`config.mk`:
```
export PLATFORM = ihp-sg13g2
export DESIGN_NAME = snn_video_src
export DESIGN_NICKNAME = d
export VERILOG_FILES = /design/src/rtl/snn_video_pkg.sv /design/src/rtl/snn_video_timing.sv /design/src/rtl/snn_video_src.sv
export SDC_FILE = /design/constraint.sdc
export NUM_CORES = 1
export LEC_CHECK = 0
export ABC_AREA = 0
export BUFFER_PORTS_ARGS = -buffer_cell sg13g2_buf_2
export CAP_MARGIN = 20
export CORE_MARGIN = 25
export CORE_UTILIZATION = 53
export CTS_BUF_LIST = sg13g2_buf_8 sg13g2_buf_16
export DETAILED_ROUTE_END_ITERATION = 7
export GPL_ROUTABILITY_DRIVEN = 0
export PLACE_DENSITY = 0.76
export SYNTH_ARGS = -nofsm -noshare
export SYNTH_HDL_FRONTEND = slang
export SYNTH_SLANG_ARGS = --single-unit
export TNS_END_PERCENT = 50
```
`constraint.sdc`:
```
create_clock -name clk -period 1.7 [get_ports clk]
set_input_delay 0.425 -clock clk [delete_from_list [all_inputs] [get_ports clk]]
set_output_delay 0.425 -clock clk [all_outputs]
set_load 0.01 [all_outputs]
```
`src/rtl/snn_video_pkg.sv`:
```
// Shared definitions for the SNN video source: pattern codes, bar palette and LFSR constants.
package snn_video_pkg;

    typedef enum logic [1:0] {
        PAT_SOLID = 2'd0,
        PAT_BARS  = 2'd1,
        PAT_CHECK = 2'd2,
        PAT_LFSR  = 2'd3
    } pat_e;

    localparam logic [15:0] LFSR_SEED = 16'hACE1;
    // Taps 16,14,13,11 of a Fibonacci LFSR, expressed as bit positions 15,13,12,10
    localparam logic [15:0] LFSR_TAPS = 16'hB400;

    // {r,g,b} on/off per bar; index 0 is the leftmost bar (white) through 7 (black)
    localparam logic [7:0][2:0] BAR_RGB = {
        3'b000, 3'b001, 3'b100, 3'b101, 3'b010, 3'b011, 3'b110, 3'b111
    };

    function automatic logic [15:0] lfsr_next(input logic [15:0] s);
        return {s[14:0], ^(s & LFSR_TAPS)};
    endfunction

    function automatic logic [23:0] bar_colour(input logic [2:0] idx);
        logic [2:0] c;
        c = BAR_RGB[idx];
        return {{8{c[2]}}, {8{c[1]}}, {8{c[0]}}};
    endfunction

endpackage

```
`src/rtl/snn_video_timing.sv`:
```
// Raster timing for the SNN video source: hold/h/v counters, run/stop FSM and timing strobes.
// Strobes are combinational from counter state; the top registers them for output alignment.
module snn_video_timing #(
    parameter int H_ACT    = 640,
    parameter int PIX_HOLD = 64,
    parameter int H_FP     = 16,
    parameter int H_SYNC   = 96,
    parameter int H_BP     = 48,
    parameter int V_ACT    = 480,
    parameter int V_FP     = 10,
    parameter int V_SYNC   = 2,
    parameter int V_BP     = 33,
    parameter int XW       = 10,
    parameter int VW       = 10
) (
    input  logic          clk,
    input  logic          reset_n,
    input  logic          en,
    output logic          go,
    output logic          frame_first,
    output logic          de,
    output logic          hs_act,
    output logic          vs_act,
    output logic          pix_adv,
    output logic [XW-1:0] px_x,
    output logic [VW-1:0] py
);

    localparam int HA_CLK = H_ACT * PIX_HOLD;
    localparam int HT     = HA_CLK + H_FP + H_SYNC + H_BP;
    localparam int VT     = V_ACT + V_FP + V_SYNC + V_BP;
    localparam int HW     = (HT > 1) ? $clog2(HT) : 1;
    localparam int HOLD_W = (PIX_HOLD > 1) ? $clog2(PIX_HOLD) : 1;

    typedef enum logic {ST_IDLE, ST_RUN} state_e;

    state_e          state_q, state_d;
    logic [HW-1:0]   h_q;
    logic [VW-1:0]   v_q;
    logic [HOLD_W-1:0] hold_q;
    logic [XW-1:0]   x_q;
    logic            stop_q;

    logic h_last, v_last, h_in_act, hold_last;

    assign h_last    = (int'(h_q) == HT - 1);
    assign v_last    = (int'(v_q) == VT - 1);
    assign h_in_act  = (int'(h_q) < HA_CLK);
    assign hold_last = (int'(hold_q) == PIX_HOLD - 1);

    // IDLE with en counts as the first running clock, so frame_start needs no extra cycle
    always_comb begin
        state_d = state_q;
        go      = 1'b0;
        case (state_q)
            ST_IDLE: begin
                if (en) begin
                    go      = 1'b1;
                    state_d = ST_RUN;
                end
            end
            ST_RUN: begin
                go = 1'b1;
                if (h_last && v_last && stop_q) begin
                    state_d = ST_IDLE;
                end
            end
            default: state_d = ST_IDLE;
        endcase
    end

    always_ff @(posedge clk or negedge reset_n) begin
        if (!reset_n) begin
            state_q <= ST_IDLE;
            stop_q  <= 1'b0;
        end else begin
            state_q <= state_d;
            stop_q  <= (state_q == ST_RUN) && !en;
        end
    end

    always_ff @(posedge clk or negedge reset_n) begin
        if (!reset_n) begin
            h_q    <= '0;
            v_q    <= '0;
            hold_q <= '0;
            x_q    <= '0;
        end else if (go) begin
            if (h_last) begin
                h_q <= '0;
                v_q <= v_last ? '0 : v_q + 1'b1;
            end else begin
                h_q <= h_q + 1'b1;
            end
            if (h_in_act) begin
                if (hold_last) begin
                    hold_q <= '0;
                    x_q    <= (int'(x_q) == H_ACT - 1) ? '0 : x_q + 1'b1;
                end else begin
                    hold_q <= hold_q + 1'b1;
                end
            end
        end
    end

    assign frame_first = go && (h_q == '0) && (v_q == '0);
    assign de          = go && h_in_act && (int'(v_q) < V_ACT);
    assign hs_act      = go && (int'(h_q) >= HA_CLK + H_FP) && (int'(h_q) < HA_CLK + H_FP + H_SYNC);
    assign vs_act      = go && (int'(v_q) >= V_ACT + V_FP) && (int'(v_q) < V_ACT + V_FP + V_SYNC);
    assign pix_adv     = de && hold_last;
    assign px_x        = x_q;
    assign py          = v_q;

endmodule

```
`src/rtl/snn_video_src.sv`:
```
// Test-pattern video source feeding the SNN classifier; each active pixel is held PIX_HOLD clocks.
// All outputs are registered one clock after counter state; reset forces idle outputs immediately.
module snn_video_src
    import snn_video_pkg::*;
#(
    parameter int H_ACT    = 640,
    parameter int PIX_HOLD = 64,
    parameter int H_FP     = 16,
    parameter int H_SYNC   = 96,
    parameter int H_BP     = 48,
    parameter int V_ACT    = 480,
    parameter int V_FP     = 10,
    parameter int V_SYNC   = 2,
    parameter int V_BP     = 33,
    parameter int CHK_LOG2 = 3,
    parameter bit SYNC_POL = 1'b1
) (
    input  logic       clk,
    input  logic       reset_n,
    input  logic       en,
    input  logic [1:0] pat_sel,
    input  logic [7:0] solid_r,
    input  logic [7:0] solid_g,
    input  logic [7:0] solid_b,
    output logic       vs_out,
    output logic       hs_out,
    output logic       de_out,
    output logic [7:0] r_out,
    output logic [7:0] g_out,
    output logic [7:0] b_out,
    output logic       frame_start,
    output logic       busy
);

    localparam int VT    = V_ACT + V_FP + V_SYNC + V_BP;
    localparam int XW    = (H_ACT > 1) ? $clog2(H_ACT) : 1;
    localparam int VW    = (VT > 1) ? $clog2(VT) : 1;
    localparam int BAR_W = H_ACT / 8;

    logic          go, frame_first, de, hs_act, vs_act, pix_adv;
    logic [XW-1:0] px_x;
    logic [VW-1:0] py;

    snn_video_timing #(
        .H_ACT(H_ACT), .PIX_HOLD(PIX_HOLD),
        .H_FP(H_FP), .H_SYNC(H_SYNC), .H_BP(H_BP),
        .V_ACT(V_ACT), .V_FP(V_FP), .V_SYNC(V_SYNC), .V_BP(V_BP),
        .XW(XW), .VW(VW)
    ) u_timing (
        .clk        (clk),
        .reset_n    (reset_n),
        .en         (en),
        .go         (go),
        .frame_first(frame_first),
        .de         (de),
        .hs_act     (hs_act),
        .vs_act     (vs_act),
        .pix_adv    (pix_adv),
        .px_x       (px_x),
        .py         (py)
    );

    pat_e        pat_q, pat_cur;
    logic [23:0] solid_q, solid_cur;
    logic [15:0] lfsr_q, lfsr_cur;
    logic [2:0]  bar_idx;
    logic        chk_on;
    logic [23:0] pix;

    // Settings latched at frame start are bypassed on that same clock so the first pixel uses them
    always_comb begin
        pat_cur   = frame_first ? pat_e'(pat_sel) : pat_q;
        solid_cur = frame_first ? {solid_r, solid_g, solid_b} : solid_q;
        lfsr_cur  = frame_first ? LFSR_SEED : lfsr_q;
        bar_idx   = 3'(int'(px_x) / BAR_W);
        chk_on    = (((32'(px_x) ^ 32'(py)) >> CHK_LOG2) & 32'd1) != 32'd0;
        pix       = 24'd0;
        case (pat_cur)
            PAT_SOLID: pix = solid_cur;
            PAT_BARS:  pix = bar_colour(bar_idx);
            PAT_CHECK: pix = chk_on ? 24'hFF_FFFF : 24'd0;
            PAT_LFSR:  pix = {lfsr_cur[15:8], lfsr_cur[7:0], lfsr_cur[15:8] ^ lfsr_cur[7:0]};
            default:   pix = 24'd0;
        endcase
    end

    always_ff @(posedge clk or negedge reset_n) begin
        if (!reset_n) begin
            pat_q   <= PAT_SOLID;
            solid_q <= 24'd0;
            lfsr_q  <= LFSR_SEED;
        end else begin
            if (frame_first) begin
                pat_q   <= pat_cur;
                solid_q <= solid_cur;
            end
            lfsr_q <= pix_adv ? lfsr_next(lfsr_cur) : lfsr_cur;
        end
    end

    always_ff @(posedge clk or negedge reset_n) begin
        if (!reset_n) begin
            vs_out      <= ~SYNC_POL;
            hs_out      <= ~SYNC_POL;
            de_out      <= 1'b0;
            r_out       <= 8'd0;
            g_out       <= 8'd0;
            b_out       <= 8'd0;
            frame_start <= 1'b0;
            busy        <= 1'b0;
        end else begin
            vs_out      <= vs_act ? SYNC_POL : ~SYNC_POL;
            hs_out      <= hs_act ? SYNC_POL : ~SYNC_POL;
            de_out      <= de;
            {r_out, g_out, b_out} <= de ? pix : 24'd0;
            frame_start <= frame_first;
            busy        <= go;
        end
    end

endmodule

```
`ihp-sg13g2_excerpts/config.mk`:
```
# From ihp-sg13g2/config.mk (excerpt)
# A value set with ?= is a default, which the design's own settings replace.
export DONT_USE_CELLS += \
sg13g2_lgcp_1 \
sg13g2_sighold \
sg13g2_slgcp_1 \
sg13g2_dfrbp_2
export CORE_MARGIN ?= 17.5
export PLACE_DENSITY ?= 0.65
export MIN_ROUTING_LAYER    ?= Metal2
export MAX_ROUTING_LAYER    ?= Metal5
```
`ihp-sg13g2_excerpts/tech.lef`:
```
# From ihp-sg13g2/lef/sg13g2_tech.lef (excerpt)
LAYER Metal2
  TYPE ROUTING ;
  DIRECTION VERTICAL ;
  PITCH 0.48 ;
  WIDTH 0.20 ;
END Metal2
LAYER Metal3
  TYPE ROUTING ;
  DIRECTION HORIZONTAL ;
  PITCH 0.42 ;
  WIDTH 0.20 ;
END Metal3
LAYER Metal4
  TYPE ROUTING ;
  DIRECTION VERTICAL ;
  PITCH 0.48 ;
  WIDTH 0.20 ;
END Metal4
LAYER Metal5
  TYPE ROUTING ;
  DIRECTION HORIZONTAL ;
  PITCH 0.42 ;
  WIDTH 0.20 ;
END Metal5
# From ihp-sg13g2/lef/sg13g2_stdcell.lef (excerpt)
SITE CoreSite
  CLASS CORE ;
  SIZE 0.48 BY 3.78 ;
END CoreSite
```
`ihp-sg13g2_excerpts/setRC.tcl`:
```
# From ihp-sg13g2/setRC.tcl (excerpt)
# kohm/um and pF/um, for estimates until the routed wires are extracted.
set_layer_rc -layer Metal2 -resistance 2.53519E-03 -capacitance 1.69121E-04
set_layer_rc -layer Metal3 -resistance 1.54329E-03 -capacitance 1.82832E-04
set_layer_rc -layer Metal4 -resistance 6.31424E-04 -capacitance 1.66454E-04
set_layer_rc -layer Metal5 -resistance 6.84051E-04 -capacitance 8.57431E-05
set_wire_rc -signal -resistance 2.07259E-03 -capacitance 1.73072E-04
set_wire_rc -clock -resistance 2.48603E-03 -capacitance 1.44812E-04
```
`ihp-sg13g2_excerpts/cells.lib`:
```
/* Excerpt of the cell library that the flow read, with its values unchanged. It holds, for a
   selection of cell families, the type with the most instances after synthesis of the first run. It
   also covers part of the worst setup path after layout of the first run. Delay tables are given
   for some arcs of that path, cut to the rows and columns near its slews and loads. Everything else
   is left out. */
/* ihp-sg13g2/lib/sg13g2_stdcell_typ_1p20V_25C.lib */
library (sg13g2_stdcell_typ_1p20V_25C) {
  delay_model : table_lookup;
  capacitive_load_unit (1,pf);
  leakage_power_unit : "1pW";
  time_unit : "1ns";
  voltage_unit : "1V";
  input_threshold_pct_fall : 50;
  input_threshold_pct_rise : 50;
  nom_temperature : 25;
  nom_voltage : 1.2;
  output_threshold_pct_fall : 50;
  output_threshold_pct_rise : 50;
  slew_lower_threshold_pct_fall : 20;
  slew_lower_threshold_pct_rise : 20;
  slew_upper_threshold_pct_fall : 80;
  slew_upper_threshold_pct_rise : 80;
  operating_conditions (sg13g2_stdcell_typ_1p20V_25C) {
    process : 1;
    temperature : 25;
    voltage : 1.2;
  }
  lu_table_template (TIMING_DELAY_7x7ds1) {
    variable_1 : input_net_transition;
    variable_2 : total_output_net_capacitance;
  }
  cell (sg13g2_a21oi_1) {
    area : 9.072;
    cell_leakage_power : 114.477;
    pin (Y) {
      direction : "output";
      function : "!((A1*A2)+B1)";
      max_capacitance : 0.3;
      timing () {
        related_pin : "A1";
        timing_sense : negative_unate;
        timing_type : combinational;
        cell_fall (TIMING_DELAY_7x7ds1) {
          index_1 ("0.0966, 0.174");
          index_2 ("0.001, 0.0234, 0.039");
          values ( \
            "0.0686326, 0.176287, 0.240891", \
            "0.0868663, 0.213236, 0.281434" \
          );
        }
      }
    }
    pin (A1) {
      direction : "input";
      capacitance : 0.00301392;
    }
    pin (A2) {
      direction : "input";
      capacitance : 0.00304949;
    }
    pin (B1) {
      direction : "input";
      capacitance : 0.00287829;
    }
  }
  cell (sg13g2_buf_1) {
    area : 7.2576;
    pin (X) {
      direction : "output";
      function : "A";
      max_capacitance : 0.3;
      timing () {
        related_pin : "A";
        timing_sense : positive_unate;
        timing_type : combinational;
        cell_rise (TIMING_DELAY_7x7ds1) {
          index_1 ("0.0966, 0.174");
          index_2 ("0.001, 0.0234, 0.039");
          values ( \
            "0.0829743, 0.149228, 0.192875", \
            "0.103788, 0.170779, 0.214343" \
          );
        }
      }
    }
    pin (A) {
      direction : "input";
      capacitance : 0.00226339;
    }
  }
  cell (sg13g2_dfrbpq_1) {
    area : 48.9888;
    cell_leakage_power : 510.516;
    pin (Q) {
      direction : "output";
      function : "IQ";
      max_capacitance : 0.3;
      timing () {
        related_pin : "CLK";
        timing_sense : non_unate;
        timing_type : rising_edge;
        cell_fall (TIMING_DELAY_7x7ds1) {
          index_1 ("0.0186, 0.0966");
          index_2 ("0.001, 0.0234");
          values ( \
            "0.154285, 0.209118", \
            "0.191894, 0.246853" \
          );
        }
      }
    }
    pin (CLK) {
      direction : "input";
      capacitance : 0.00276968;
    }
    pin (D) {
      direction : "input";
      capacitance : 0.00141962;
    }
    pin (RESET_B) {
      direction : "input";
      capacitance : 0.00508666;
    }
    ff (IQ,IQN) {
      clear : "RESET_B'";
      clocked_on : "CLK";
      next_state : "D";
    }
  }
  cell (sg13g2_inv_1) {
    area : 5.4432;
    cell_leakage_power : 63.0032;
    pin (Y) {
      direction : "output";
      function : "!(A)";
      max_capacitance : 0.3;
    }
    pin (A) {
      direction : "input";
      capacitance : 0.00286745;
    }
  }
  cell (sg13g2_nand2_1) {
    area : 7.2576;
    cell_leakage_power : 81.2456;
    pin (Y) {
      direction : "output";
      function : "!(A*B)";
      max_capacitance : 0.3;
      timing () {
        related_pin : "B";
        timing_sense : negative_unate;
        timing_type : combinational;
        cell_fall (TIMING_DELAY_7x7ds1) {
          index_1 ("0.174, 0.3294");
          index_2 ("0.001, 0.0234");
          values ( \
            "0.0739712, 0.196359", \
            "0.0923331, 0.247586" \
          );
        }
      }
    }
    pin (A) {
      direction : "input";
      capacitance : 0.00288593;
    }
    pin (B) {
      direction : "input";
      capacitance : 0.00297812;
    }
  }
  cell (sg13g2_nor4_1) {
    area : 10.8864;
    pin (Y) {
      direction : "output";
      function : "!(A+B+C+D)";
      max_capacitance : 0.3;
      timing () {
        related_pin : "A";
        timing_sense : negative_unate;
        timing_type : combinational;
        cell_rise (TIMING_DELAY_7x7ds1) {
          index_1 ("0.0186, 0.0966");
          index_2 ("0.001, 0.0234");
          values ( \
            "0.11587, 0.382602", \
            "0.141161, 0.408673" \
          );
        }
      }
    }
    pin (A) {
      direction : "input";
      capacitance : 0.00298675;
    }
    pin (B) {
      direction : "input";
      capacitance : 0.003003;
    }
    pin (C) {
      direction : "input";
      capacitance : 0.00297233;
    }
    pin (D) {
      direction : "input";
      capacitance : 0.00283259;
    }
  }
  cell (sg13g2_o21ai_1) {
    area : 9.072;
    pin (Y) {
      direction : "output";
      function : "!((A1+A2)*B1)";
      max_capacitance : 0.3;
      timing () {
        related_pin : "A2";
        timing_sense : negative_unate;
        timing_type : combinational;
        cell_rise (TIMING_DELAY_7x7ds1) {
          index_1 ("0.0966, 0.174, 0.3294");
          index_2 ("0.001, 0.0234");
          values ( \
            "0.0878974, 0.251992", \
            "0.108542, 0.286795", \
            "0.138326, 0.351492" \
          );
        }
      }
    }
    pin (A1) {
      direction : "input";
      capacitance : 0.00337155;
    }
    pin (A2) {
      direction : "input";
      capacitance : 0.0033406;
    }
    pin (B1) {
      direction : "input";
      capacitance : 0.00320963;
    }
  }
}
```
---- Yosys cells after proc, flatten, opt, wreduce, memory -nomap -nowiden ----
Memory sizes are Yosys's and may differ from the RTL's.
Cells that the tools add are included.
storage, ports and cells
  register bits ........................... 115
  latch bits .............................. 0
  RAM bits ................................ 0
  bits in read-only memories .............. 24
  input port bits ......................... 29
  output and inout port bits .............. 29
  logic and storage cells ................. 78
  memories kept ........................... 1
memory list
  memory            depth  width  read ports  clocked after memory_dff  write ports  RTL line             RTL
  (name not given)  8      3      1           0                         0            snn_video_pkg.sv:26  c = BAR_RGB[idx];
operators by class
  add/subtract/negate cells ............... 4
  multipliers ............................. 0
  div/mod/pow operators ................... 1
  magnitude comparators ................... 7
  equality and inequality tests ........... 7
  shift-type cells ........................ 0
  multiplexer cells ....................... 18
  bitwise operators ....................... 3
  reduce and logical (&&, ||, !) cells .... 20
operators with widths
  operator                 number
  $pmux W24 S4             1
  $mux W24                 3
  $mux W16                 3
  $div A11 B8 Y32 const B  1
  $lt A16 B16 Y1 const B   2
  $add A10 B1 Y10 const B  2
  $eq A10 B10 Y1 const B   2
  $lt A10 B9 Y1 const B    2
  $mux W10                 2
  $add A16 B1 Y16 const B  1
  $eq A16 B16 Y1 const B   1
  $ge A16 B16 Y1 const B   1
  $logic_not A16 Y1        1
  $reduce_xor A16 Y1       1
  $logic_and A1 B1 Y1      12
  $ge A10 B9 Y1 const B    1
  $logic_not A10 Y1        1
  $xor A8 B8 Y8            1
  $add A6 B1 Y6 const B    1
  $eq A6 B1 Y1 const B     1
  $mux W6                  1
  $eq A2 B2 Y1 const B     2
  $lt A3 B4 Y1 const B     1
  $mux W1                  4
  10 further kinds         12

---- Depth between registers and ports, before layout ----
Gate-level depths: netlist of the first run.
  depth after elaboration ................. 8
  mapped depth ............................ 11
  mapped depth without buffers ............ 8

---- Modules after synthesis ----
Synthesis of the first run repeated with hierarchy kept, for this count alone.
unflattened totals
  cells, all modules ...................... 485
  area total of the unflattened synthesis .. 9,693.1 µm²
by module, submodules not included
  module            times used  cells each  area an instance (µm²)  seq. area each (µm²)
  snn_video_src     1           279         5,770.4                 3,478.2
  snn_video_timing  1           206         3,922.7                 2,155.5

---- Worst setup path after synthesis of the first run ----
No wires, ideal clock.
  path type ............................... input -> register
  from .................................... in en
  to ...................................... reg u_timing.v_q[9] (netlist: u_timing.py[9])
  setup time .............................. 122 ps
  arrival ................................. 1,526 ps
  data required time ...................... 1,578 ps
  setup slack ............................. 52 ps
  cell stages on the path ................. 10
  cell sequence ........................... nor2_1 or4_1 buf_4 nor2_2 and3_1 buf_8 nand4_1 buf_4 nor2_2 mux2_1
on the way
  word-level cells in the longest chain between the ends .. 3
RTL lines
  item                         RTL line                RTL
  start: declaration           snn_video_src.sv:20     input logic en,
  $mux W1                      snn_video_timing.sv:57  if (en) begin
  $pmux W1 S2                  snn_video_timing.sv:55  case (state_q)
  $reduce_and A2 Y1 (no line)  n/a
  end signal: assignment       snn_video_timing.sv:91  v_q <= v_last ? '0 : v_q + 1'b1;
  end: declaration             snn_video_timing.sv:39  logic [VW-1:0] v_q;
No other way between the ends.
A chain may end at the register's enable or synchronous reset.

---- Worst setup path in the final report of the first run ----
  from .................................... reg u_timing.v_q[5] (netlist: u_timing.py[5])
  to ...................................... reg r_out[7]
on the way
  word-level cells in the longest chain between the ends .. 6
RTL lines
  item                                  RTL line                 RTL
  $logic_not A10 Y1 *                   snn_video_timing.sv:106  assign frame_first = go && (h_q == '0) && (v_q == '0);
  $logic_and A1 B1 Y1 *                 snn_video_timing.sv:106
  via frame_first                       snn_video_src.sv:40      logic go, frame_first, de, hs_act, vs_act, pix_adv;
  $mux W2                               snn_video_src.sv:72      pat_cur = frame_first ? pat_e'(pat_sel) : pat_q;
  $eq A2 B2 Y1 (tied with other cells)  snn_video_src.sv:78      case (pat_cur)
  $pmux W24 S4 *                        snn_video_src.sv:78
  $mux W24 *                            snn_video_src.sv:115     {r_out, g_out, b_out} <= de ? pix : 24'd0;
  end signal: assignment                snn_video_src.sv:115
  end: declaration                      snn_video_src.sv:28      output logic [7:0] r_out,
The timed path passes the listed nets; every way through them passes the cells marked *.

---- The excerpt's cells in the synthesized netlist of the first run ----
instances and area
  cell type                      number  total area (µm²)
  dfrbpq_1                       115     5,633.7
  nand2_1                        48      348.4
  inv_1                          46      250.4
  a21oi_1                        41      372.0
  o21ai_1                        41      372.0
  buf_1                          20      145.2
  nor4_1                         11      119.8
  types not in the excerpt (26)  256     3,072.3
  total                          578     10,313.6

---- Worst setup path after layout of the first run, arc by arc ----
With extracted wires. A load is pins plus wire; the timer also models wire resistance, so a delay can differ from the table's value at that load.
start of the path
  path type ............................... register -> register
  clock arrival at the launching flip-flop .. 0.3558 ns
arcs
  cell type  arc     edges       wire delay to the input (ns)  input transition (ns)  fanout  load capacitance (pF)  arc delay (ns)  arrival at the output (ns)
  dfrbpq_1   CLK->Q  rise->fall  0.0000                        0.0217                 5       0.0220                 0.2071          0.5629
  nor4_1     A->Y    fall->rise  0.0002                        0.0752                 1       0.0071                 0.2071          0.7702
  nand2_1    B->Y    rise->fall  0.0001                        0.1760                 2       0.0146                 0.1484          0.9187
  buf_1      A->X    fall->fall  0.0001                        0.1099                 4       0.0198                 0.1366          1.0554
  nor4_2     C->Y    fall->rise  0.0002                        0.0706                 3       0.0138                 0.1848          1.2404
  nand2_1    A->Y    rise->fall  0.0002                        0.1731                 3       0.0195                 0.1771          1.4176
  o21ai_1    A2->Y   fall->rise  0.0005                        0.1495                 1       0.0057                 0.1387          1.5569
  buf_1      A->X    rise->rise  0.0001                        0.1078                 4       0.0297                 0.1694          1.7264
  a21oi_1    A1->Y   rise->fall  0.0003                        0.1270                 1       0.0062                 0.1023          1.8289
end of the path
  arrival ................................. 1.8290 ns
  data required time ...................... 1.9309 ns
  setup slack ............................. 0.1019 ns

==> results.sh, run 1 <==
export IMPL_synth_comb_area_leader="simple AND/OR/NAND/NOR gates"
export IMPL_finClkSkew_ps=7.62
export IMPL_worst_skew_pair_late_latency_ps=360
export IMPL_synth_top_cells_by_area="dfrbpq_1 55%, mux2_1 4.7%, xnor2_1 4.6%"
export IMPL_viasPerCell=6.57
export IMPL_n_fill_cell=867
export IMPL_netlist_area_um2=10300
export IMPL_postCtsHoldBufs=0
export IMPL_core_region_area_um2=18900
export IMPL_clk_transition_reported_paths_ps=20
export IMPL_failed_checks="fanout limit"
export IMPL_report_final_slew_viol_count=0
export IMPL_synthXorXnorAreaFrac_pct=7.04
export IMPL_ctsRootBufferMaster="buf_8"
export IMPL_drcViolationCount=0
export IMPL_combined_area_of_the_multi_input_logic_cells_um2=3990
export IMPL_die_area_um2=35900
export IMPL_antenna_violations_before_repair=0
export IMPL_worst_slew_margin_rel_pct=86.0
export IMPL_stdcell_area_um2=12700
export IMPL_cts_made_buffers=49
export IMPL_antenna_diode_count=0
export IMPL_sequential_share_of_the_synthesized_area_pct=54.6
export IMPL_cts_htree_levels=5
export IMPL_grt_overflow=0
export IMPL_synth_warning_count=1
export IMPL_synth_common_cells="115 x dfrbpq_1, 48 x nand2_1, 46 x inv_1"
export IMPL_whs_path_depth=2
export IMPL_number_of_nets_in_the_final_layout=756
export IMPL_yosysMostFrequentCell="dfrbpq_1"
export IMPL_yosys_mux_area_fraction_pct=4.75
export IMPL_route_vias_total=4851
export IMPL_grt_pass1_vias=4843
export IMPL_cap_viol_max_count=0
export IMPL_max_freq_mhz=626
export IMPL_cp_max_fo=5
export IMPL_worstSetupStartpointType="register"
export IMPL_wl_per_cell_um=27.6
export IMPL_total_of_buffers_placed_on_input_and_output_ports=57
export IMPL_area_growth_syn_to_layout_pct=22.9
export IMPL_syn_num_nets=607
export IMPL_wire_length_of_the_first_global_routing_pass_um=32300
export IMPL_power_density_nw_per_um2=645
export IMPL_simple_gate_portion_of_the_synthesized_area_pct=15.7
export IMPL_final_layout_size_suffix_gt1_share_pct=18.2
export IMPL_grt_start_max_net_pins=17
export IMPL_total_leakage_power_nw=484
export IMPL_clock_sinks=115
export IMPL_detailedPlacementHpwl_um=14700
export IMPL_hold_class="in2reg"
export IMPL_detail_route_first_pass_iterations=4
export IMPL_chipHeight_um=190
export IMPL_finalCritPeriodShare_pct=94.0
export IMPL_critical_path_required_ps=1930
export IMPL_grt_setup_unrepaired="yes"
export IMPL_worst_ep_arrival_time_ps=1830
export IMPL_synth_seq_cells=115
export IMPL_worst_slew_pin_slew_ps=352
export IMPL_period_minus_slack_ps=1600
export IMPL_synthDominantCellAreaShare_pct=54.6
export IMPL_reg2regPathDepth=8
export IMPL_tap_cell_count=0
export IMPL_netlist_top_cell_by_area="dfrbpq_1"
export IMPL_antenna_violating_nets_post_route=0
export IMPL_timing_setup_critical_path_class="reg2reg"
export IMPL_p_total_mw=8.18
export IMPL_cp_end_kind="register"
export IMPL_pin_count=58
export IMPL_synth_compound_gate_area_share_pct=10.9
export IMPL_worst_ir_drop_vdd_mv=7.54
export IMPL_ctsLongestPathBuffers=3
export IMPL_totalWireLength_um=20400
export IMPL_die_w_um=190
export IMPL_synthCells=578
export IMPL_synth_main_ff_cell="dfrbpq_1"
export IMPL_rows=36
export IMPL_tritoncts="done"
export IMPL_status="finished, violations left"
export IMPL_finalHoldViolCount=0
export IMPL_start_util_pct=54.6
export IMPL_dpl_cell_area_um2=11100
export IMPL_yosysUniqueCellTypes=33
export IMPL_setup_violations=0
export IMPL_dr_first_iter_drc_count=351
export IMPL_fanout_violations=1
export IMPL_avgSynthCellArea_um2=17.8
export IMPL_track_usage_pct=7.77
export IMPL_sequential_cell_area_um2=5630
==> final timing paths <==
kind | start | end | slack (ps)
max reg2reg | u_timing.py[5] | r_out[7] | 100
min reg2reg | u_timing.hold_q[5] | u_timing.hold_q[5] | 280
min in group asynchronous | reset_n | u_timing.py[6] | 330
max | u_timing.py[5] | r_out[7] | 100
max in group asynchronous | reset_n | lfsr_q[3] | 740
min | en | u_timing.stop_q | 180
==> routing by layer <==
layer | up-vias | wire, µm | GRT usage, %
Metal1 | 2389 | - | -
Metal2 | 2266 | 10700 | 20.1
Metal3 | 196 | 8610 | 11.6
Metal4 | 0 | 1100 | 0.284
Metal5 | - | 0 | 0
==> critical path: stages (launching register included) <==
cell      delay, ps
dfrbpq_1        210
nor4_1          210
nand2_1         150
buf_1           140
nor4_2          180
nand2_1         180
o21ai_1         140
buf_1           170
a21oi_1         100
==> timing repair <==
action	4_1_cts	5_1_grt
pin swaps	0	2
gates resized for setup	1	1
cloned	0	0
endpoints found under the setup margin	6	15
setup buffers	0	2
==> kinds of logic after synthesis <==
| logic type | Yosys count |
|---|---|
| flops | 115 |
| mux | 27 |
| buf+inv | 91 |
| simple gates | 178 |
| xor+xnor | 50 |
| compound gates | 117 |
==> power by group <==
part / internal [mW] / switching, mW
combinational: 0.151 / 0.169
clock: 2.80 / 1.08
sequential: 3.87 / 0.110
==> placed cells by master, fill, tap and decap left out, types with 2 or more instances in the layout <==
cell type,instances
nand4_1,9
a21oi_1,41
nand2b_1,7
and3_1,4
o21ai_1,41
nor2_2,5
buf_16,16
xnor2_1,33
dfrbpq_1,115
nor3_1,7
and4_1,3
nand2_1,48
nand3_1,35
nor4_1,9
mux2_1,27
and2_1,5
or2_1,4
nor2_1,22
or4_1,3
buf_2,69
a22oi_1,33
nor2b_1,8
inv_2,2
buf_1,67
buf_8,37
xor2_1,17
inv_1,59
nand3b_1,4
nor4_2,3
==> stage by stage <==
| step | worst slack, ps | cells | utilization [%] | hold slack, ps | TNS, ps |
|---|---|---|---|---|---|
| 6_report | 102 | 738 | 67.2 | 184 | 0 |
| 5_1_grt | -13.4 | 738 | 67.2 | 165 | -45.7 |
| 4_1_cts | 101 | 736 | 67.0 | 168 | 0 |
| 3_5_place_dp | -95.9 | 674 | 58.6 | 273 | -1250 |
| 3_3_place_gp | -52.1 | 673 | 58.6 | 272 | -1050 |
| 2_1_floorplan | 52.3 | 578 | - | 256 | 0 |
==> registers in the layout, indices dropped and copies added (netlist names) <==
register,flops
u_timing.state_q,1
lfsr_q,16
vs_out,1
solid_q,24
u_timing.py,10
de_out,1
busy,1
hs_out,1
g_out,8
pat_q,2
b_out,8
u_timing.hold_q,6
u_timing.h_q,16
frame_start,1
r_out,8
u_timing.px_x,10
u_timing.stop_q,1
==> area by class of cell <==
type | instances | area share, %
clock buffers | 49 | 11.9
clock inverters | 13 | 0.558
inverters | 48 | 2.09
multi-input cells | 372 | 31.4
flip-flops and latches | 115 | 44.4
repair buffers | 141 | 9.63
Note: power is estimated with default switching activity, not from simulation.
==> inputs of run 2 (changes only) <==
--- a/config.mk
+++ b/config.mk
@@ -16,5 +16,6 @@
 export PLACE_DENSITY = 0.76
 export SYNTH_ARGS = -nofsm -noshare
 export SYNTH_HDL_FRONTEND = slang
+export SYNTH_HIERARCHICAL = 1
 export SYNTH_SLANG_ARGS = --single-unit
 export TNS_END_PERCENT = 50
==> results.sh, run 2 <==
export IMPL_layout_cells_most_common="dfrbpq_1"
export IMPL_finalHoldViolCount=0
export IMPL_cts_made_buffers=49
export IMPL_postCtsHoldBufs=0
export IMPL_wire_length_of_the_first_global_routing_pass_um=32100
export IMPL_synth_seq_cells=115
export IMPL_worst_ep_arrival_time_ps=2020
export IMPL_grt_start_max_net_pins=17
export IMPL_most_common_layout_cells="115 x dfrbpq_1, 86 x buf_1, 72 x buf_2, 46 x buf_8, 33 x xnor2_1"
export IMPL_synthDominantCellAreaShare_pct=58.1
export IMPL_fanout_violations=1
export IMPL_layout_top_registers="solid_q: 24 flops, lfsr_q: 16 flops, u_timing/h_q: 16 flops"
export IMPL_ctsRootBufferMaster="buf_8"
export IMPL_dr_first_iter_drc_count=414
export IMPL_rows=35
export IMPL_yosysMostFrequentCell="dfrbpq_1"
export IMPL_antenna_diode_count=0
export IMPL_rrSetupSlack_ps=-140
export IMPL_route_layer_metal2_wl_um=11400
export IMPL_cp_end_kind="register"
export IMPL_viasPerCell=6.61
export IMPL_synth_common_cells="115 x dfrbpq_1, 33 x nand2_1, 33 x xnor2_1"
export IMPL_worst_slew_margin_rel_pct=81.2
export IMPL_final_cells=706
export IMPL_yosys_mux_area_fraction_pct=5.65
export IMPL_sequential_cell_area_um2=5630
export IMPL_finalCritPeriodShare_pct=108
export IMPL_antenna_violations_before_repair=0
export IMPL_yosysUniqueCellTypes=35
export IMPL_critical_path_required_ps=1880
export IMPL_route_vias_total=4668
export IMPL_grt_pass1_vias=4672
export IMPL_avgSynthCellArea_um2=20.0
export IMPL_worst_skew_pair_late_latency_ps=360
export IMPL_synth_compound_gate_area_share_pct=9.68
export IMPL_syn_num_nets=514
export IMPL_failed_checks="fanout limit, setup timing"
export IMPL_antenna_violating_nets_post_route=0
export IMPL_detail_route_first_pass_iterations=4
export IMPL_dr_wl_metal3_um=8620
export IMPL_cp_max_fo=5
export IMPL_clk_transition_reported_paths_ps=20
export IMPL_synthCells=485
export IMPL_chipHeight_um=185
export IMPL_die_w_um=185
export IMPL_cts_htree_levels=5
export IMPL_metal4WireLength_um=1160
export IMPL_synth_main_ff_cell="dfrbpq_1"
export IMPL_grt_setup_unrepaired="yes"
export IMPL_final_layout_size_suffix_gt1_share_pct=26.9
export IMPL_max_freq_mhz=544
export IMPL_stdcell_area_um2=13000
export IMPL_area_growth_syn_to_layout_pct=34.1
export IMPL_synthXorXnorAreaFrac_pct=7.04
export IMPL_post_route_util_pct=73.1
export IMPL_detailedPlacementHpwl_um=13800
export IMPL_worstSetupStartpointType="register"
export IMPL_pin_count=58
export IMPL_power_density_nw_per_um2=692
export IMPL_grt_overflow=0
export IMPL_report_final_slew_viol_count=0
export IMPL_max_ffs_per_register=24
export IMPL_die_area_um2=34300
export IMPL_dp_worst_setup_slack_ps=-348
export IMPL_totalWireLength_um=21200
export IMPL_synth_warning_count=4
export IMPL_numPlacedInstances=626
export IMPL_n_fill_cell=659
export IMPL_total_leakage_power_nw=428
export IMPL_cap_viol_max_count=0
export IMPL_tritoncts="done"
export IMPL_setup_violations=24
export IMPL_ctsLongestPathBuffers=3
export IMPL_synth_comb_area_leader="simple AND/OR/NAND/NOR gates"
export IMPL_timing_setup_critical_path_class="reg2reg"
export IMPL_start_util_pct=54.5
export IMPL_netlist_top_cell_by_area="dfrbpq_1"
export IMPL_total_of_buffers_placed_on_input_and_output_ports=57
export IMPL_tap_cell_count=0
export IMPL_hold_class="in2reg"
export IMPL_netlist_area_um2=9690
export IMPL_core_region_area_um2=17800
export IMPL_status="finished, violations left"
export IMPL_layout_setup_ws_ps=-138
export IMPL_wl_per_cell_um=30.1
export IMPL_period_minus_slack_ps=1840
export IMPL_sequential_share_of_the_synthesized_area_pct=58.1
export IMPL_worst_ir_drop_vdd_mv=9.18
export IMPL_track_usage_pct=8.25
export IMPL_top_register="solid_q"
export IMPL_finClkSkew_ps=6.07
export IMPL_worst_slew_pin_slew_ps=470
export IMPL_number_of_nets_in_the_final_layout=724
export IMPL_drcViolationCount=0
export IMPL_simple_gate_portion_of_the_synthesized_area_pct=16.8
export IMPL_clock_sinks=115
export IMPL_synth_top_cells_by_area="dfrbpq_1 58%, mux2_1 5.2%, xnor2_1 4.9%"
export IMPL_combined_area_of_the_multi_input_logic_cells_um2=3960
export IMPL_dpl_cell_area_um2=10900
## run 2: changes by cell type after synthesis, sizes merged, moves of 4 or more
cell    before  now
nand2       48   33
nand4        9   15
nor2        27   23
buf         43   20
a221oi       1    5
o21ai       41   23
nand2b       7   19
nand3       35   14
a21oi       41   31
and4         3    8
inv         48   13
## run 2: final timing paths
kind,start,to,cells past startpoint
worst max register to register,u_timing/h_q[14],b_out[1],11
worst max-delay path,u_timing/h_q[14],b_out[1],11
worst min-delay path,en,u_timing/stop_q,2
max in group asynchronous,reset_n,lfsr_q[10],3
worst min register to register,u_timing/hold_q[4],u_timing/hold_q[4],1
min in group asynchronous,reset_n,solid_q[17],1
## run 2: cell type report
type	count	share of cell area, %
Sequential cell	115	43.3
Timing Repair Buffer	179	13.6
Multi-Input combinational cell	337	30.4
Inverter	13	0.586
Clock inverter	13	0.544
Clock buffer	49	11.6
## run 2: cell families after synthesis
logic type             after synthesis
AND/OR/NAND/NOR                    168
XOR/XNOR                            47
flip-flops                         115
multiplexers                        30
AO/OA/AOI/OAI                       92
buffers and inverters               33
## run 2: power breakdown
| part | total (mW) | switching (mW) | internal (mW) |
|---|---|---|---|
| clock | 3.93 | 1.12 | 2.81 |
| sequential | 4.26 | 0.189 | 4.07 |
| combinational | 0.809 | 0.440 | 0.369 |
| total | 9.00 | 1.75 | 7.24 |
## run 2: through the flow
step	setup TNS, ps	hold WS (ps)	power [mW]
2_1_floorplan	-3010	259	4.66
3_3_place_gp	-9320	270	4.94
3_5_place_dp	-11250	274	4.98
4_1_cts	-2600	173	8.95
5_1_grt	-5020	176	9.28
6_report	-2460	188	9.00
## run 2: timing repair
item | CTS | global route
pin swaps | 10 | 21
gates resized for setup | 28 | 28
setup buffers | 13 | 11
setup endpoints to repair | 47 | 59
## run 2: layer usage
layer   part of all wire (%)  GRT usage, %  up-vias
Metal1                     -             -     2262
Metal2                    54          21.7     2221
Metal5                 0.038             0        -
Metal3                    41          11.9      183
Metal4                   5.5         0.541        2
## run 2: critical path: stages (launching register included)
cell and delay (ps):
dfrbpq_1 170, or4_1 210, nor3_2 100, nand2_2 90, or2_1 140, nor4_2 90, buf_2 150, mux2_2 220
buf_1 90, a21oi_1 90, a22oi_1 90, o21ai_1 210
==> inputs of run 3 (changes only) <==
--- a/config.mk
+++ b/config.mk
@@ -14,6 +14,7 @@
 export DETAILED_ROUTE_END_ITERATION = 7
 export GPL_ROUTABILITY_DRIVEN = 0
 export PLACE_DENSITY = 0.76
+export RECOVER_POWER = 100
 export SYNTH_ARGS = -nofsm -noshare
 export SYNTH_HDL_FRONTEND = slang
 export SYNTH_HIERARCHICAL = 1
==> results.sh, run 3 (synthesis results as in run 2) <==
export IMPL_detail_route_first_pass_iterations=5
export IMPL_clk_transition_reported_paths_ps=20
export IMPL_status="finished, violations left"
export IMPL_total_of_buffers_placed_on_input_and_output_ports=57
export IMPL_grt_overflow=0
export IMPL_rows=35
export IMPL_report_final_slew_viol_count=0
export IMPL_track_usage_pct=8.25
export IMPL_failed_checks="fanout limit, setup timing"
export IMPL_worst_ir_drop_vdd_mv=10.1
export IMPL_grt_setup_unrepaired="yes"
export IMPL_hold_class="in2reg"
export IMPL_timing_setup_critical_path_class="reg2reg"
export IMPL_dpl_cell_area_um2=10900
export IMPL_finClkSkew_ps=6.29
export IMPL_worst_ep_arrival_time_ps=2010
export IMPL_numPlacedInstances=626
export IMPL_final_layout_size_suffix_gt1_share_pct=22.0
export IMPL_start_util_pct=54.5
export IMPL_timing_critical_path_slowest_cell_delay_ps=220
export IMPL_ctsRootBufferMaster="buf_8"
export IMPL_worst_slew_pin_slew_ps=449
export IMPL_power_density_nw_per_um2=696
export IMPL_grt_pass1_vias=4672
export IMPL_postCtsHoldBufs=0
export IMPL_finalCritPeriodShare_pct=107
export IMPL_die_area_um2=34300
export IMPL_antenna_diode_count=0
export IMPL_cts_made_buffers=49
export IMPL_viasPerCell=6.62
export IMPL_crit_chain="or4_1, nor3_2, nand2_2, or2_1, nor4_2, buf_2, mux2_2, buf_1, a21oi_1, a22oi_1, o21ai_1"
export IMPL_wl_per_cell_um=30.0
export IMPL_chipHeight_um=185
export IMPL_fanout_violations=1
export IMPL_tritoncts="done"
export IMPL_antenna_violating_nets_post_route=0
export IMPL_most_common_layout_cells="119 x buf_1, 115 x dfrbpq_1, 46 x buf_8, 39 x buf_2, 33 x xnor2_1"
export IMPL_core_region_area_um2=17800
export IMPL_timing_critical_path_from="u_timing/h_q[14]"
export IMPL_die_w_um=185
export IMPL_grt_start_max_net_pins=17
export IMPL_cap_viol_max_count=0
export IMPL_stdcell_area_um2=12900
export IMPL_hold_crit_start="en"
export IMPL_totalWireLength_um=21200
export IMPL_worst_r2r_startpoint="u_timing/h_q[14]"
export IMPL_dp_worst_setup_slack_ps=-348
export IMPL_setup_violations=24
export IMPL_final_cells=706
export IMPL_layout_setup_ws_ps=-126
export IMPL_layout_cells_most_common="buf_1"
export IMPL_route_vias_total=4675
export IMPL_layout_top_registers="solid_q: 24 flops, lfsr_q: 16 flops, u_timing/h_q: 16 flops"
export IMPL_area_growth_syn_to_layout_pct=33.4
export IMPL_ctsLongestPathBuffers=3
export IMPL_combined_area_of_the_multi_input_logic_cells_um2=3940
export IMPL_tap_cell_count=0
export IMPL_drcViolationCount=0
export IMPL_sequential_cell_area_um2=5630
export IMPL_finalHoldViolCount=0
export IMPL_crit_slowest_cell="mux2_2"
export IMPL_antenna_violations_before_repair=0
export IMPL_detailedPlacementHpwl_um=13800
export IMPL_critical_path_required_ps=1890
export IMPL_dr_first_iter_drc_count=431
export IMPL_period_minus_slack_ps=1830
export IMPL_top_register="solid_q"
export IMPL_worst_skew_pair_late_latency_ps=360
export IMPL_worstSetupStartpointType="register"
export IMPL_cp_max_fo=5
export IMPL_number_of_nets_in_the_final_layout=724
export IMPL_cp_end_kind="register"
export IMPL_cts_htree_levels=5
export IMPL_p_total_mw=9.00
export IMPL_pin_count=58
export IMPL_max_freq_mhz=548
export IMPL_wire_length_of_the_first_global_routing_pass_um=32100
export IMPL_clock_sinks=115
export IMPL_total_leakage_power_nw=428
export IMPL_max_ffs_per_register=24
export IMPL_n_fill_cell=679
export IMPL_worst_slew_margin_rel_pct=82.1
run 3: changes by cell type in the layout (fill, tap and decap cells not counted):
cell | previous run | this run
nor2_2 | 4 | 3
nor4_1 | 4 | 5
buf_1 | 86 | 119
buf_2 | 72 | 39
nor4_2 | 5 | 4
nor2_1 | 19 | 20
run 3: area by class of cell:
class / instances / share of cell area (%)
Sequential cell: 115 / 43.6
Timing Repair Buffer: 179 / 13.2
Multi-Input combinational cell: 337 / 30.5
Inverter: 13 / 0.589
Clock buffer: 49 / 11.6
Clock inverter: 13 / 0.547
run 3: per-stage QoR:
| stage | hold slack (ps) | TNS [ps] | util [%] |
|---|---|---|---|
| 6_report | 183 | -2240 | 72.7 |
| 5_1_grt | 170 | -5020 | 72.7 |
| 4_1_cts | 173 | -2600 | 71.7 |
| 3_5_place_dp | 274 | -11250 | 61.3 |
| 3_3_place_gp | 270 | -9320 | 61.3 |
| 2_1_floorplan | 259 | -3010 | - |
run 3: metal layers:
| metal | wire length [µm] | vias to the layer above | track usage, % |
|---|---|---|---|
| Metal2 | 11300 | 2215 | 21.7 |
| Metal5 | 0 | - | 0 |
| Metal4 | 1220 | 0 | 0.541 |
| Metal1 | - | 2262 | - |
| Metal3 | 8620 | 198 | 11.9 |
run 3: repair_timing:
action	4_1_cts	5_1_grt
setup buffers	13	11
gates resized for setup	28	28
gates cloned	0	0
pin swaps	10	21
endpoints found under the setup margin	47	59
run 3: where the power goes:
part           total, mW  internal [mW]  switching (mW)
Combinational      0.805          0.368           0.437
Sequential          4.26           4.07           0.189
Clock               3.93           2.81            1.13
run 3: final timing paths:
kind	to	depth (start not counted)	slack (ps)
max	b_out[1]	11	-130
min	u_timing/stop_q	2	180
max reg2reg	b_out[1]	11	-130
min reg2reg	u_timing/hold_q[4]	1	280
max in group asynchronous	lfsr_q[10]	3	770
min in group asynchronous	solid_q[17]	1	410
run 3: worst max-delay path: cells and delay by family, from the launching register on:
kind	cells	cell delay (ps)
and+or+nand+nor	5	630
AOI/OAI and AO/OA	3	390
buffers and inverters	2	240
muxes	1	220
DFF	1	170
